[src/rtl/mem_arb_pkg.sv]
// Shared types and constants for the unified-memory port arbiter.
package mem_arb_pkg;

    localparam int unsigned LAT_CNT_W = 4;

    localparam logic OWNER_CPU = 1'b0;
    localparam logic OWNER_LDR = 1'b1;

    typedef enum logic [1:0] {
        IDLE   = 2'd0,
        ACCESS = 2'd1,
        DONE   = 2'd2
    } arb_state_e;

endpackage

[src/rtl/mem_arb_pick.sv]
// Combinational two-way requester picker: fixed CPU priority or alternate on conflict.
module mem_arb_pick
    import mem_arb_pkg::*;
#(
    parameter int unsigned CPU_PRIORITY = 0
) (
    input  logic cpu_req,
    input  logic ldr_req,
    input  logic last_grant,
    output logic grant_valid,
    output logic grant_owner
);

    always_comb begin
        grant_valid = cpu_req | ldr_req;
        grant_owner = OWNER_CPU;
        if (cpu_req && ldr_req) begin
            // On conflict the side that did not win last time goes next
            grant_owner = (CPU_PRIORITY != 0) ? OWNER_CPU : ~last_grant;
        end else if (ldr_req) begin
            grant_owner = OWNER_LDR;
        end
    end

endmodule

[src/rtl/mem_port_arbiter.sv]
// Shares the single-ported unified memory between the CPU and the loader/debug port,
// sequencing each access over a fixed latency and returning a one-cycle ack.
module mem_port_arbiter
    import mem_arb_pkg::*;
#(
    parameter int unsigned ADDR_W       = 16,
    parameter int unsigned DATA_W       = 16,
    parameter int unsigned MEM_LAT      = 2,
    parameter int unsigned CPU_PRIORITY = 0
) (
    input  logic              CLK,
    input  logic              Reset,
    input  logic              cpu_req,
    input  logic              cpu_we,
    input  logic [ADDR_W-1:0] cpu_addr,
    input  logic [DATA_W-1:0] cpu_wdata,
    output logic [DATA_W-1:0] cpu_rdata,
    output logic              cpu_ack,
    output logic              cpu_stall,
    input  logic              ldr_req,
    input  logic              ldr_we,
    input  logic [ADDR_W-1:0] ldr_addr,
    input  logic [DATA_W-1:0] ldr_wdata,
    output logic [DATA_W-1:0] ldr_rdata,
    output logic              ldr_ack,
    output logic              mem_en,
    output logic              mem_we,
    output logic [ADDR_W-1:0] mem_addr,
    output logic [DATA_W-1:0] mem_wdata,
    input  logic [DATA_W-1:0] mem_rdata,
    output logic              busy,
    output logic              grant_owner
);

    arb_state_e           state_q, state_d;
    logic [LAT_CNT_W-1:0] cnt_q, cnt_d;
    logic                 owner_q, owner_d;
    logic                 last_q, last_d;
    logic                 we_q, we_d;
    logic [ADDR_W-1:0]    addr_q, addr_d;
    logic [DATA_W-1:0]    wdata_q, wdata_d;
    logic [DATA_W-1:0]    cpu_rdata_q, cpu_rdata_d;
    logic [DATA_W-1:0]    ldr_rdata_q, ldr_rdata_d;
    logic                 pick_valid;
    logic                 pick_owner;

    mem_arb_pick #(
        .CPU_PRIORITY (CPU_PRIORITY)
    ) u_pick (
        .cpu_req     (cpu_req),
        .ldr_req     (ldr_req),
        .last_grant  (last_q),
        .grant_valid (pick_valid),
        .grant_owner (pick_owner)
    );

    // State and datapath registers
    always_ff @(posedge CLK) begin
        if (Reset) begin
            state_q     <= IDLE;
            cnt_q       <= '0;
            owner_q     <= OWNER_CPU;
            last_q      <= OWNER_LDR;
            we_q        <= 1'b0;
            addr_q      <= '0;
            wdata_q     <= '0;
            cpu_rdata_q <= '0;
            ldr_rdata_q <= '0;
        end else begin
            state_q     <= state_d;
            cnt_q       <= cnt_d;
            owner_q     <= owner_d;
            last_q      <= last_d;
            we_q        <= we_d;
            addr_q      <= addr_d;
            wdata_q     <= wdata_d;
            cpu_rdata_q <= cpu_rdata_d;
            ldr_rdata_q <= ldr_rdata_d;
        end
    end

    // Next-state and datapath update
    always_comb begin
        state_d     = state_q;
        cnt_d       = cnt_q;
        owner_d     = owner_q;
        last_d      = last_q;
        we_d        = we_q;
        addr_d      = addr_q;
        wdata_d     = wdata_q;
        cpu_rdata_d = cpu_rdata_q;
        ldr_rdata_d = ldr_rdata_q;
        case (state_q)
            IDLE: begin
                if (pick_valid) begin
                    state_d = ACCESS;
                    cnt_d   = LAT_CNT_W'(MEM_LAT);
                    owner_d = pick_owner;
                    last_d  = pick_owner;
                    if (pick_owner == OWNER_LDR) begin
                        we_d    = ldr_we;
                        addr_d  = ldr_addr;
                        wdata_d = ldr_wdata;
                    end else begin
                        we_d    = cpu_we;
                        addr_d  = cpu_addr;
                        wdata_d = cpu_wdata;
                    end
                end
            end
            ACCESS: begin
                cnt_d = cnt_q - LAT_CNT_W'(1);
                if (cnt_q == LAT_CNT_W'(1)) begin
                    state_d = DONE;
                    if (!we_q) begin
                        if (owner_q == OWNER_LDR) begin
                            ldr_rdata_d = mem_rdata;
                        end else begin
                            cpu_rdata_d = mem_rdata;
                        end
                    end
                end
            end
            DONE: begin
                state_d = IDLE;
            end
            default: begin
                state_d = IDLE;
            end
        endcase
    end

    assign busy        = (state_q != IDLE);
    assign mem_en      = (state_q == ACCESS);
    assign mem_we      = mem_en & we_q;
    assign mem_addr    = addr_q;
    assign mem_wdata   = wdata_q;
    assign cpu_ack     = (state_q == DONE) && (owner_q == OWNER_CPU);
    assign ldr_ack     = (state_q == DONE) && (owner_q == OWNER_LDR);
    assign cpu_rdata   = cpu_rdata_q;
    assign ldr_rdata   = ldr_rdata_q;
    assign grant_owner = owner_q;
    // Combinational so the control FSM holds without an extra cycle
    assign cpu_stall   = cpu_req & ~cpu_ack;

endmodule

[config.mk]
export PLATFORM = asap7
export DESIGN_NAME = mem_port_arbiter
export DESIGN_NICKNAME = d
export VERILOG_FILES = /design/src/rtl/mem_arb_pkg.sv /design/src/rtl/mem_arb_pick.sv /design/src/rtl/mem_port_arbiter.sv
export SDC_FILE = /design/constraint.sdc
export NUM_CORES = 1
export LEC_CHECK = 0
export ABC_AREA = 1
export ABC_CLOCK_PERIOD_IN_PS = 360
export CORE_AREA = 3 3 17.8 18
export CORNER = TC
export DETAILED_ROUTE_END_ITERATION = 7
export DIE_AREA = 0 0 20.8 21
export DONT_BUFFER_PORTS = 1
export MAX_ROUTING_LAYER = M5
export PLACE_DENSITY = 0.5
export SLEW_MARGIN = 25
export SYNTH_ARGS = -nofsm -noshare
export SYNTH_HDL_FRONTEND = slang
export SYNTH_SLANG_ARGS = --single-unit
[constraint.sdc]
# times in ps, capacitances in fF
create_clock -name CLK -period 360 [get_ports CLK]
set_clock_uncertainty 5 [all_clocks]
set_input_delay 18 -clock CLK [delete_from_list [all_inputs] [get_ports CLK]]
set_output_delay 18 -clock CLK [all_outputs]
set_load 5 [all_outputs]
[asap7_excerpts/config.mk]
# Excerpt of asap7/config.mk
# The design's config.mk overrides what is set with ?=.
export DONT_USE_CELLS          = *x1p*_ASAP7* *xp*_ASAP7*
export DONT_USE_CELLS          += SDF* ICG*
export IO_PLACER_H             ?= M4
export IO_PLACER_V             ?= M5
export PLACE_DENSITY ?= 0.60
export MIN_ROUTING_LAYER       ?= M2
export MIN_CLK_ROUTING_LAYER   ?= M4
export MAX_ROUTING_LAYER       ?= M7
[asap7_excerpts/tech.lef]
# Excerpt of asap7/lef/asap7_tech_1x_201209.lef
LAYER M2
  TYPE ROUTING ;
  DIRECTION HORIZONTAL ;
  WIDTH 0.018 ;
  PITCH 0.045 0.036 ;
END M2
LAYER M3
  TYPE ROUTING ;
  DIRECTION VERTICAL ;
  PITCH 0.036 ;
  WIDTH 0.018 ;
END M3
LAYER M4
  TYPE ROUTING ;
  DIRECTION HORIZONTAL ;
  PITCH 0.048 ;
  WIDTH 0.024 ;
END M4
LAYER M5
  TYPE ROUTING ;
  DIRECTION VERTICAL ;
  PITCH 0.048 ;
  WIDTH 0.024 ;
END M5
LAYER M6
  TYPE ROUTING ;
  DIRECTION HORIZONTAL ;
  PITCH 0.064 ;
  WIDTH 0.032 ;
END M6
LAYER M7
  TYPE ROUTING ;
  DIRECTION VERTICAL ;
  PITCH 0.064 ;
  WIDTH 0.032 ;
  TYPE ROUTING ;
  DIRECTION VERTICAL ;
END M7
# Excerpt of asap7/lef/asap7sc7p5t_28_R_1x_220121a.lef
SITE asap7sc7p5t
  CLASS CORE ;
  SIZE 0.054 BY 0.270 ;
END asap7sc7p5t
[asap7_excerpts/setRC.tcl]
# Excerpt of asap7/setRC.tcl
# Resistance in kohm and capacitance in fF, per um of wire. Final timing uses extracted values instead.
set_layer_rc -layer M2 -resistance 4.62311E-02 -capacitance 1.84542E-01
set_layer_rc -layer M3 -resistance 3.63251E-02 -capacitance 1.53955E-01
set_layer_rc -layer M4 -resistance 2.03083E-02 -capacitance 1.89434E-01
set_layer_rc -layer M5 -resistance 1.93005E-02 -capacitance 1.71593E-01
set_layer_rc -layer M6 -resistance 1.18619E-02 -capacitance 1.76146E-01
set_layer_rc -layer M7 -resistance 1.25311E-02 -capacitance 1.47030E-01
set_wire_rc -signal -resistance 3.23151E-02 -capacitance 1.73323E-01
set_wire_rc -clock -resistance 5.13971E-02 -capacitance 1.44549E-01
[asap7_excerpts/cells.lib]
/* Parts of the Liberty data used for synthesis and timing (excerpt, values as in the source). It
   holds, for a selection of cell families, the type with the most total area after synthesis of run
   1. Some cells of the worst setup path after layout of run 1 are included. Some of that path's
   arcs have their delay table, with only the index points near the path's slews and loads. Units
   and nominal conditions, the same in each file, are given once. Other cells, attributes and tables
   are omitted. */
/* asap7/lib/NLDM/asap7sc7p5t_AO_RVT_TT_nldm_211120.lib.gz */
library (asap7sc7p5t_AO_RVT_TT_nldm_211120) {
  delay_model : table_lookup;
  capacitive_load_unit (1,ff);
  leakage_power_unit : "1pW";
  time_unit : "1ps";
  voltage_unit : "1V";
  nom_temperature : 25;
  nom_voltage : 0.7;
  operating_conditions (PVT_0P7V_25C) {
    process : 1;
    temperature : 25;
    voltage : 0.7;
  }
  lu_table_template (delay_template_7x7_x1) {
    variable_1 : input_net_transition;
    variable_2 : total_output_net_capacitance;
  }
  cell (AOI21x1_ASAP7_75t_R) {
    area : 0.11664;
    leakage_power () {
      value : 126.959;
    }
    pin (Y) {
      direction : output;
      function : "(!A1 * !B) + (!A2 * !B)";
      timing () {
        related_pin : "A2";
        timing_sense : negative_unate;
        timing_type : combinational;
        cell_fall (delay_template_7x7_x1) {
          index_1 ("5, 10");
          index_2 ("0.36, 0.72");
          values ( \
            "6.73673, 7.811", \
            "7.90629, 9.02455" \
          );
        }
      }
    }
    pin (A1) {
      direction : input;
      capacitance : 1.11252;
    }
    pin (A2) {
      direction : input;
      capacitance : 0.963289;
    }
    pin (B) {
      direction : input;
      capacitance : 1.13437;
    }
  }
}
/* asap7/lib/NLDM/asap7sc7p5t_INVBUF_RVT_TT_nldm_220122.lib.gz */
library (asap7sc7p5t_INVBUF_RVT_TT_nldm_211120) {
  lu_table_template (delay_template_7x7_x1) {
    variable_1 : input_net_transition;
    variable_2 : total_output_net_capacitance;
  }
  cell (BUFx2_ASAP7_75t_R) {
    area : 0.0729;
    pin (Y) {
      direction : output;
      function : "A";
      timing () {
        related_pin : "A";
        timing_sense : positive_unate;
        timing_type : combinational;
        cell_rise (delay_template_7x7_x1) {
          index_1 ("10, 20, 40");
          index_2 ("1.44, 2.88, 5.76");
          values ( \
            "18.9382, 22.2233, 28.3809", \
            "22.2077, 25.515, 31.5351", \
            "27.6291, 31.04, 37.1229" \
          );
        }
      }
    }
    pin (A) {
      direction : input;
      capacitance : 0.534279;
    }
  }
  cell (INVx1_ASAP7_75t_R) {
    area : 0.04374;
    leakage_power () {
      value : 51.1588;
    }
    pin (Y) {
      direction : output;
      function : "!A";
      timing () {
        related_pin : "A";
        timing_sense : negative_unate;
        timing_type : combinational;
        cell_rise (delay_template_7x7_x1) {
          index_1 ("10, 20, 40, 80");
          index_2 ("1.44, 2.88");
          values ( \
            "11.6159, 17.3129", \
            "15.2686, 21.1646", \
            "20.6986, 28.2361", \
            "28.1233, 38.7407" \
          );
        }
      }
    }
    pin (A) {
      direction : input;
      capacitance : 0.619928;
    }
  }
}
/* asap7/lib/NLDM/asap7sc7p5t_OA_RVT_TT_nldm_211120.lib.gz */
library (asap7sc7p5t_OA_RVT_TT_nldm_211120) {
  cell (OAI21x1_ASAP7_75t_R) {
    area : 0.11664;
    leakage_power () {
      value : 140.085;
    }
    pin (Y) {
      direction : output;
      function : "(!A1 * !A2) + (!B)";
    }
    pin (A1) {
      direction : input;
      capacitance : 1.1124;
    }
    pin (A2) {
      direction : input;
      capacitance : 0.952497;
    }
    pin (B) {
      direction : input;
      capacitance : 1.25069;
    }
  }
}
/* asap7/lib/NLDM/asap7sc7p5t_SEQ_RVT_TT_nldm_220123.lib */
library (asap7sc7p5t_SEQ_RVT_TT_nldm_220123) {
  lu_table_template (delay_template_7x7) {
    variable_1 : input_net_transition;
    variable_2 : total_output_net_capacitance;
  }
  cell (DFFHQNx1_ASAP7_75t_R) {
    area : 0.2916;
    leakage_power () {
      value : 229.737;
    }
    pin (QN) {
      direction : output;
      function : "IQN";
      timing () {
        related_pin : "CLK";
        timing_sense : non_unate;
        timing_type : rising_edge;
        cell_fall (delay_template_7x7) {
          index_1 ("20, 40");
          index_2 ("2.88, 5.76");
          values ( \
            "63.9543, 76.3841", \
            "69.5821, 82.014" \
          );
        }
      }
    }
    pin (CLK) {
      direction : input;
      capacitance : 0.474736;
    }
    pin (D) {
      direction : input;
      capacitance : 0.558822;
    }
    ff (IQN,IQNN) {
      clocked_on : "CLK";
      next_state : "!D";
    }
  }
}
/* asap7/lib/NLDM/asap7sc7p5t_SIMPLE_RVT_TT_nldm_211120.lib.gz */
library (asap7sc7p5t_SIMPLE_RVT_TT_nldm_211120) {
  lu_table_template (delay_template_7x7_x1) {
    variable_1 : input_net_transition;
    variable_2 : total_output_net_capacitance;
  }
  cell (NAND3x1_ASAP7_75t_R) {
    area : 0.16038;
    pin (Y) {
      direction : output;
      function : "(!A) + (!B) + (!C)";
      timing () {
        related_pin : "A";
        timing_sense : negative_unate;
        timing_type : combinational;
        cell_rise (delay_template_7x7_x1) {
          index_1 ("10, 20, 40");
          index_2 ("0.72, 1.44");
          values ( \
            "11.3583, 14.5689", \
            "14.7133, 18.0417", \
            "19.5648, 24.0707" \
          );
        }
      }
    }
    pin (A) {
      direction : input;
      capacitance : 1.29358;
    }
    pin (B) {
      direction : input;
      capacitance : 1.26033;
    }
    pin (C) {
      direction : input;
      capacitance : 1.208;
    }
  }
  cell (NOR2x2_ASAP7_75t_R) {
    area : 0.1458;
    pin (Y) {
      direction : output;
      function : "(!A * !B)";
      timing () {
        related_pin : "B";
        timing_sense : negative_unate;
        timing_type : combinational;
        cell_fall (delay_template_7x7_x1) {
          index_1 ("20, 40");
          index_2 ("5.76, 11.52, 23.04");
          values ( \
            "20.0166, 29.4381, 48.2054", \
            "26.3428, 36.6075, 55.2911" \
          );
        }
      }
    }
    pin (A) {
      direction : input;
      capacitance : 1.93079;
    }
    pin (B) {
      direction : input;
      capacitance : 2.05083;
    }
  }
}
# The excerpt's cells in the synthesized netlist of run 1
[synth_cell_usage] cell_type="DFFHQNx1" n=73 area_um2=21.287
[synth_cell_usage] cell_type="OAI21x1" n=102 area_um2=11.897
[synth_cell_usage] cell_type="AOI21x1" n=69 area_um2=8.048
[synth_cell_usage] cell_type="INVx1" n=140 area_um2=6.124
[synth_cell_usage] cell_type="NAND3x1" n=34 area_um2=5.453
[synth_cell_usage] cell_type="BUFx2" n=14 area_um2=1.021
[synth_cell_usage] cell_type="NOR2x2" n=2 area_um2=0.292
[synth_cell_usage] cell_type="types not in the excerpt (16)" n=87 area_um2=8.048
[synth_cell_usage] cell_type="all cells" n=521 area_um2=62.169

# Cell delays on the worst setup path of the routed design of run 1
# With extracted wires. A load is pins plus wire; the timer also models wire resistance, so a delay can differ from the table's value at that load.
[layout_path_start] path_type="register to register" launch_clk_at_ps=62.9
[layout_arcs] cell_type="DFFHQNx1" arc="CLK->QN" edges="rise->fall" wire_delay_in_ps=0.0 input_slew_ps=23.9 output_load_fF=3.06 arc_delay_ps=65.7
[layout_arcs] cell_type="INVx1" arc="A->Y" edges="fall->rise" wire_delay_in_ps=0.3 input_slew_ps=36.8 output_load_fF=2.48 arc_delay_ps=24.9
[layout_arcs] cell_type="NOR2x1" arc="B->Y" edges="rise->fall" wire_delay_in_ps=0.3 input_slew_ps=30.6 output_load_fF=1.14 arc_delay_ps=15.7
[layout_arcs] cell_type="NAND2x1" arc="B->Y" edges="fall->rise" wire_delay_in_ps=0.1 input_slew_ps=22.1 output_load_fF=2.99 arc_delay_ps=23.7
[layout_arcs] cell_type="NOR2x2" arc="B->Y" edges="rise->fall" wire_delay_in_ps=0.4 input_slew_ps=33.2 output_load_fF=21.64 arc_delay_ps=47.4
[layout_arcs] cell_type="BUFx6f" arc="A->Y" edges="fall->fall" wire_delay_in_ps=2.9 input_slew_ps=89.4 output_load_fF=20.22 arc_delay_ps=47.9
[layout_arcs] cell_type="NAND3x1" arc="A->Y" edges="fall->rise" wire_delay_in_ps=2.8 input_slew_ps=33.0 output_load_fF=0.61 arc_delay_ps=17.3
[layout_arcs] cell_type="BUFx2" arc="A->Y" edges="rise->rise" wire_delay_in_ps=0.0 input_slew_ps=39.8 output_load_fF=1.06 arc_delay_ps=26.6
[layout_arcs] cell_type="AOI21x1" arc="A2->Y" edges="rise->fall" wire_delay_in_ps=0.1 input_slew_ps=10.0 output_load_fF=0.69 arc_delay_ps=8.9
[layout_arcs] cell_type="BUFx2" arc="A->Y" edges="fall->fall" wire_delay_in_ps=0.1 input_slew_ps=13.4 output_load_fF=0.83 arc_delay_ps=20.1
[layout_path_end] arrival_ps=368.1 required_time_ps=414.8 path_slack_ps=46.7

==> results_dict.tcl, run 1 <==
set metrics [dict create \
    area_delta_synth_final_pct 37.1 \
    setup_viol 0 \
    p_leak_nw 71.2 \
    hpwl_mm 1.33 \
    drtIter0Drc 151 \
    grt_pass1_vias 4226 \
    viasPerCell 5.86 \
    synth_comb_area_leader "compound AO/OA/AOI/OAI gates" \
    synth-simple-area-share_pct 17.6 \
    ys_warn_count 1 \
    r2r_setup_slack_ps 47 \
    ys_ff_latch 73 \
    p_int_w 0.000428 \
    ys.flop_type "DFFHQNx1" \
    p_seq_share_pct 40.6 \
    gp_congestion 0.544 \
    firstDrtPassIters 4 \
    worst_path_most_repeated_cell "BUFx2" \
    netlist_instances 521 \
    top_usage_layer "M2" \
    required_ps 415 \
    syn_area_per_cell_um2 0.119 \
    p_clk_share_pct 25.3 \
    fin_setup_tns_ps 0 \
    cts_root_buffer "BUFx4" \
    core_area_um2 215 \
    end_kind "flip-flop" \
    worstMarginPinSlew_ps 157 \
    fillers 959 \
    async_flop_share_pct 0 \
    synth.distinct_cells 23 \
    grt_use_m3_pct 7.51 \
    hp-class "input pin to flip-flop" \
    cts_tree "done" \
    final_common_cell "BUFx2" \
    die_area_um2 437 \
    synthAdderAreaFrac_pct 0 \
    vias 5218 \
    grt_pass1_wl_mm 2.49 \
    routedWlPerCell_um 2.12 \
    cts_setup_buffers 0 \
    start_util_pct 28.9 \
    fp.dieW_um 20.8 \
    holdWs_ps 3.01 \
    io_buffers 0 \
    cts_max_path_buffers 2 \
    max_freq_mhz 3190 \
    clock_latency_ps 63 \
    layout_common_cells "264 x BUFx2, 140 x INVx1, 102 x OAI21x1, 72 x DFFHQNx1, 69 x AOI21x1" \
    m4_usage_pct 5.39 \
    critPathArrivalTime_ps 368 \
    cp_top_family "buffers and inverters" \
    wirelength_mm 1.89 \
    use_m2_pct 8.91 \
    rows 54 \
    diodes 0 \
    die_h_um 21 \
    outcome "finished, final reports clean" \
    clock_sinks 73 \
    clk_pin_slew_ps 24 \
    p_switching_w 0.000238 \
    cp-start-kind "flip-flop" \
    grt_util_all_layers_pct 6.11 \
    slew_viol_final 0 \
    hold_viol 0 \
    design_area_um2 85.2 \
    pin_count 157 \
    syn_nets 607 \
    post-route-drc-count 0 \
    crit_buf_inv 4 \
    grt_max_degree 51 \
    synth_compound_area_share_pct 32.7 \
    grt_setup_unrepaired "false" \
    final-seq-area_um2 21.3 \
    multi_input_area_um2 31.4 \
    ant_nets 0 \
    grt-ovfl-total 0 \
    combPwrFrac_pct 34.1 \
    sw_frac_of_total_pct 35.7 \
    ir_worst_vdd_mv 2.36 \
    netlist_area_um2 62.2 \
    period_needed_ps 313 \
    layout-drive-gt1-share_pct 39.5 \
    ys_seq_area_share_pct 34.2 \
    synth_xor_xnor_area_share_pct 0.258 \
    cts_buffers 9 \
    path_class "flip-flop to flip-flop" \
    maxCapViolCount 0 \
    power_w 0.000667 \
    crit_chain "INVx1 -> NOR2x1 -> NAND2x1 -> NOR2x2 -> BUFx6f -> NAND3x1 -> BUFx2 -> AOI21x1 -> BUFx2" \
    worstPathMaxFanout 15 \
    p_per_area_nw_per_um2 7820 \
    cp_slowest_cell "DFFHQNx1" \
    placed_cell_area_um2 63.8 \
    max_slew_margin_pct 50.9 \
    fin_crit_sh_pct 87.0 \
    fin_nets 863 \
    max_stage_delay_ps 66 \
    h-tree-depth 3 \
]
[layout make-up]
type	count	area share (%)
flip-flops and latches	73	25.0
multi-input cells	271	36.9
inverters	143	7.41
well taps	108	3.69
clock buffers	13	1.78
repair buffers	279	25.0
clock inverters	3	0.291
[worst paths after layout]
| path | startpoint | cells past startpoint | to |
|---|---|---|---|
| max reg2reg | cnt_q[1]$_SDFFE_PP0P_ | 9 | cpu_rdata[3]$_SDFFE_PP0P_ |
| min | cpu_wdata[14] | 5 | mem_wdata[14]$_SDFFE_PP0P_ |
| min reg2reg | last_q$_SDFFE_PP1P_ | 2 | last_q$_SDFFE_PP1P_ |
| max | cnt_q[1]$_SDFFE_PP0P_ | 9 | cpu_rdata[3]$_SDFFE_PP0P_ |
[logic make-up after synthesis]
family | count (synthesis)
flip-flops | 73
buffers and inverters | 177
XOR/XNOR | 1
AO/OA/AOI/OAI | 175
AND/OR/NAND/NOR | 95
[Yosys cell counts, types with 2 or more instances]
cell | n | area, um^2
NAND3x1 | 34 | 5.45
OAI21x1 | 102 | 11.9
NOR2x2 | 2 | 0.292
BUFx3 | 13 | 1.14
BUFx6f | 5 | 0.729
NOR2x1 | 8 | 0.700
AOI21x1 | 69 | 8.05
AND2x2 | 4 | 0.350
INVx1 | 140 | 6.12
BUFx2 | 14 | 1.02
DFFHQNx1 | 73 | 21.3
AO21x1 | 3 | 0.262
NAND2x1 | 43 | 3.76
INVx2 | 2 | 0.117
[metrics by stage]
step	worst slack, ps	cells	utilization, %
2_1_floorplan	130	521	-
3_3_place_gp	86.8	609	29.7
3_5_place_dp	80.7	609	29.7
4_1_cts	40.0	753	34.9
5_1_grt	35.5	890	39.7
6_report	46.7	890	39.7
[tightest hold or removal path: stages]
cell,delay (ps)
BUFx2,16
NAND2x1,10
BUFx2,18
AOI21x1,8
BUFx2,17
[flip-flops by register name, summed over array words and instances (netlist names)]
register and flops:
cnt_q 4, cpu_rdata 16, we_q 1, ldr_rdata 16
mem_addr 16, grant_owner 1, last_q 1, mem_wdata 16
state_q 2
[power by group through the flow]
stage               clock network (W)  logic (W)  registers [W]
finish                       0.000169   0.000227       0.000271
detailed placement                  0   0.000162       0.000281
global placement                    0   0.000160       0.000280
CTS                          0.000173   0.000192       0.000270
global route                 0.000180   0.000240       0.000271
floorplan                           0   0.000154       0.000280
[metal layers]
| metal | routed length [um] | part of all wire (%) |
|---|---|---|
| M7 | 0 | 0 |
| M6 | 0 | 0 |
| M5 | 114 | 6.0 |
| M4 | 380 | 20 |
| M3 | 748 | 40 |
| M2 | 642 | 34 |
[timing repair]
item,in CTS,in global routing
gates resized for setup,0,0
hold endpoints to repair,70,42
hold buffers,128,135
Power figures use the tool's default switching activity.
==> run 2: changes to the inputs <==
CORE_AREA = 3 3 22.1 14.7   (was 3 3 17.8 18)
DIE_AREA = 0 0 25.1 17.7   (was 0 0 20.8 21)
==> results_dict.tcl, run 2 (same netlist as run 1, synthesis figures left out) <==
set metrics [dict create \
    cts_buffers 9 \
    clk_pin_slew_ps 24 \
    final_core_util_pct 39.4 \
    fin_setup_tns_ps 0 \
    slew_viol_final 0 \
    holdWs_ps -17.9 \
    die_h_um 17.7 \
    vias 5105 \
    dp_cells 583 \
    ant_nets 0 \
    cts_root_buffer "BUFx4" \
    h-tree-depth 3 \
    die_area_um2 444 \
    layout_common_cells "268 x BUFx2, 140 x INVx1, 102 x OAI21x1, 72 x DFFHQNx1, 69 x AOI21x1" \
    violations "negative hold slack" \
    area_delta_synth_final_pct 37.0 \
    setup_viol 0 \
    grt-ovfl-total 0 \
    io_buffers 0 \
    final_common_cell "BUFx2" \
    outcome "finished, violations left" \
    clock_latency_ps 64 \
    power_w 0.000698 \
    grt_pass1_vias 4446 \
    cp-start-kind "flip-flop" \
    sw_frac_of_total_pct 34.4 \
    cts_resized 0 \
    grt_max_degree 43 \
    pin_count 157 \
    max_slew_margin_pct 49.9 \
    grt_pass1_wl_mm 2.65 \
    required_ps 409 \
    worstSetupStartpoint "state_q[1]$_SDFFE_PP0P_" \
    wl_m4_um 205 \
    grt_setup_unrepaired "false" \
    cts_setup_buffers 0 \
    wl_m3_um 813 \
    fillers 1016 \
    hpwl_mm 1.32 \
    gp_congestion 0.536 \
    max_freq_mhz 3190 \
    clock_sinks 73 \
    path_class "flip-flop to flip-flop" \
    combPwrFrac_pct 32.9 \
    hold_viol 6 \
    p_switching_w 0.000240 \
    p_per_area_nw_per_um2 8190 \
    fin_nets 865 \
    worstPathMaxFanout 27 \
    p_int_w 0.000457 \
    worstMarginPinSlew_ps 160 \
    start_util_pct 28.8 \
    core_area_um2 216 \
    firstDrtPassIters 4 \
    drtIter0Drc 75 \
    viasPerCell 5.88 \
    post-route-drc-count 0 \
    critPathArrivalTime_ps 362 \
    grt_util_all_layers_pct 6.22 \
    p_seq_share_pct 38.8 \
    wirelength_mm 1.83 \
    hp-start "ldr_addr[0]" \
    wl_m2_um 619 \
    diodes 0 \
    cts_tree "done" \
    cts_max_path_buffers 2 \
    fin_cells 868 \
    maxCapViolCount 0 \
    hp-class "input pin to flip-flop" \
    end_kind "flip-flop" \
    p_leak_nw 72.3 \
    fp.dieW_um 25.1 \
    fin_crit_sh_pct 87.1 \
    ir_worst_vdd_mv 3.35 \
    worstReg2RegStart "state_q[1]$_SDFFE_PP0P_" \
    p_clk_share_pct 28.3 \
    rows 42 \
    layout-drive-gt1-share_pct 39.7 \
    routedWlPerCell_um 2.11 \
    period_needed_ps 314 \
]
run 2: cell types whose count changed in the layout (fill, tap and decap cells not counted):
cell | before | now
BUFx10 | 3 | 4
BUFx12 | 0 | 1
BUFx2 | 264 | 268
BUFx24 | 0 | 1
BUFx3 | 7 | 5
BUFx6f | 7 | 5
INVx3 | 3 | 2
run 2: routing by layer:
layer,vias to the layer above,track usage [%],part of all wire [%]
M7,-,-,0
M6,0,-,0
M5,0,3.09,11
M4,139,3.10,11
M3,251,8.67,44
M2,2598,8.83,34
M1,2117,-,-
run 2: power by group through the flow:
| stage | registers [W] | logic [W] | clock network, W |
|---|---|---|---|
| 6_report | 0.000271 | 0.000230 | 0.000197 |
| 5_1_grt | 0.000272 | 0.000243 | 0.000210 |
| 3_3_place_gp | 0.000280 | 0.000161 | 0 |
| 4_1_cts | 0.000270 | 0.000191 | 0.000204 |
| 2_1_floorplan | 0.000280 | 0.000154 | 0 |
| 3_5_place_dp | 0.000281 | 0.000163 | 0 |
run 2: through the flow:
step / cell area [um^2] / setup WS [ps]
2_1_floorplan: 62.2 / 130
3_3_place_gp: 63.1 / 81.4
3_5_place_dp: 63.1 / 84.2
4_1_cts: 74.0 / 56.5
5_1_grt: 85.2 / 33.2
6_report: 85.2 / 46.4
run 2: cell type report:
type,count,area [um^2],area share [%]
sequential,73,21.3,25.0
inverter,143,6.31,7.41
multi-input combinational,271,31.4,36.9
timing repair buffer,281,21.5,25.3
clock buffer,14,1.95,2.29
clock inverter,2,0.175,0.205
tap,84,2.45,2.88
run 2: path summary, 6_finish.rpt:
check	endpoint	slack (ps)	cells past startpoint
max	mem_addr[7]$_SDFFE_PP0P_	46	9
min	mem_addr[0]$_SDFFE_PP0P_	-18	5
max reg2reg	mem_addr[7]$_SDFFE_PP0P_	46	9
min reg2reg	last_q$_SDFFE_PP1P_	69	2
run 2: critical path: stages, from the launching register on:
cell and delay [ps]:
DFFHQNx1 69, AND2x2 34, INVx3 18, NOR2x2 37, BUFx10 49, OAI21x1 14
INVx1 14, AOI21x1 12, BUFx2 19, BUFx2 16
run 2: timing repair:
| action | in CTS | in global routing |
|---|---|---|
| endpoints found under the setup margin | 0 | 0 |
| hold buffers | 121 | 146 |
| hold endpoints to repair | 70 | 42 |
==> run 3: changes to the inputs <==
CORE_AREA = 1.2 1.2 20.3 12.9   (was 3 3 22.1 14.7)
DIE_AREA = 0 0 21.5 14.1   (was 0 0 25.1 17.7)
==> results_dict.tcl, run 3 (same netlist as run 1, synthesis figures left out) <==
set metrics [dict create \
    hold_viol 5 \
    start_util_pct 28.8 \
    dp_slack_ps 81.4 \
    fin_setup_tns_ps 0 \
    drtIter0Drc 50 \
    critPathArrivalTime_ps 364 \
    grt-ovfl-total 0 \
    diodes 0 \
    end_kind "flip-flop" \
    holdWs_ps -17.0 \
    fp.dieW_um 21.5 \
    cts_root_buffer "BUFx4" \
    worstPathMaxFanout 37 \
    die_area_um2 303 \
    routedWlPerCell_um 1.78 \
    layout-drive-gt1-share_pct 39.7 \
    setup_viol 0 \
    fin_cells 869 \
    placed_cell_area_um2 62.9 \
    gp_congestion 0.543 \
    fin_crit_sh_pct 87.8 \
    cts_setup_buffers 0 \
    required_ps 408 \
    violations "negative hold slack" \
    hpwl_mm 1.03 \
    grt_setup_unrepaired "false" \
    ant_nets 0 \
    vias 5083 \
    hp-class "input pin to flip-flop" \
    clk_pin_slew_ps 25 \
    io_buffers 0 \
    outcome "finished, violations left" \
    core_area_um2 216 \
    max_slew_margin_pct 46.7 \
    max_freq_mhz 3160 \
    setup_slack_ps 44.0 \
    cts_max_path_buffers 2 \
    grt_util_all_layers_pct 7.68 \
    clock_latency_ps 64 \
    dp_cells 583 \
    cts_tree "done" \
    maxCapViolCount 0 \
    firstDrtPassIters 4 \
    grt_max_degree 43 \
    grt_pass1_vias 4396 \
    p_per_area_nw_per_um2 7970 \
    fin_nets 867 \
    ir_worst_vdd_mv 2.65 \
    viasPerCell 5.85 \
    area_delta_synth_final_pct 36.5 \
    period_needed_ps 316 \
    cp-start-kind "flip-flop" \
    die_h_um 14.1 \
    p_leak_nw 71.5 \
    worstMarginPinSlew_ps 171 \
    h-tree-depth 3 \
    wirelength_mm 1.54 \
    rows 42 \
    layout_common_cells "269 x BUFx2, 140 x INVx1, 102 x OAI21x1, 72 x DFFHQNx1, 69 x AOI21x1" \
    cts_buffers 9 \
    final_core_util_pct 39.4 \
    path_class "flip-flop to flip-flop" \
    post-route-drc-count 0 \
    final_common_cell "BUFx2" \
    pin_count 157 \
    design_area_um2 84.9 \
    slew_viol_final 0 \
    clock_sinks 73 \
    grt_pass1_wl_mm 2.26 \
]
-- run 3: changes by cell type in the layout (fill, tap and decap cells not counted), sizes merged --
cell	delta
INV	+1
-- run 3: routing by layer --
| metal | track usage (%) | up-vias | wire length [um] |
|---|---|---|---|
| M1 | - | 2120 | - |
| M2 | 12.1 | 2603 | 551 |
| M3 | 10.9 | 254 | 711 |
| M4 | 3.92 | 106 | 178 |
| M5 | 2.15 | 0 | 103 |
| M6 | - | 0 | 0 |
| M7 | - | - | 0 |
-- run 3: area by class of cell --
| type | count | area, um^2 |
|---|---|---|
| well taps | 84 | 2.45 |
| multi-input cells | 271 | 31.4 |
| fillers | 1019 | 131 |
| clock buffers | 12 | 1.59 |
| flip-flops and latches | 73 | 21.3 |
| repair buffers | 283 | 21.5 |
| inverters | 143 | 6.31 |
| clock inverters | 3 | 0.248 |
-- run 3: timing repair --
action                                 CTS  global route
endpoints found under the hold margin   70            45
hold buffers                           122           147
resized for setup                        0             0
-- run 3: per-stage QoR --
step	hold WS, ps	power (W)
after floorplan	22.5	0.000434
after global placement	11.6	0.000438
after detailed placement	11.1	0.000441
after CTS	-52.3	0.000642
after global routing	-20.7	0.000702
final	-17.0	0.000677
-- run 3: power by group --
group / leakage, nW / total [W] / internal (W) / switching [W]
registers: 16.3 / 0.000271 / 0.000263 / 0.00000710
clock network: 2.34 / 0.000178 / 0.0000866 / 0.0000910
logic: 52.8 / 0.000229 / 0.0000879 / 0.000141
-- run 3: path summary, 6_finish.rpt --
kind / startpoint / to / slack (ps) / cells past startpoint
setup / recovery: state_q[1]$_SDFFE_PP0P_ / mem_addr[3]$_SDFFE_PP0P_ / 44 / 9
hold / removal: ldr_wdata[14] / mem_wdata[14]$_SDFFE_PP0P_ / -17 / 5
setup reg to reg: state_q[1]$_SDFFE_PP0P_ / mem_addr[3]$_SDFFE_PP0P_ / 44 / 9
hold reg to reg: last_q$_SDFFE_PP1P_ / last_q$_SDFFE_PP1P_ / 67 / 2
-- run 3: worst max-delay path, cell delays in order, from the launching register on --
cell and delay [ps]:
DFFHQNx1 68, AND2x2 33, INVx3 19, NOR2x2 31, BUFx6f 43, OAI21x1 19
INVx1 14, AOI21x1 13, BUFx2 21, BUFx2 16
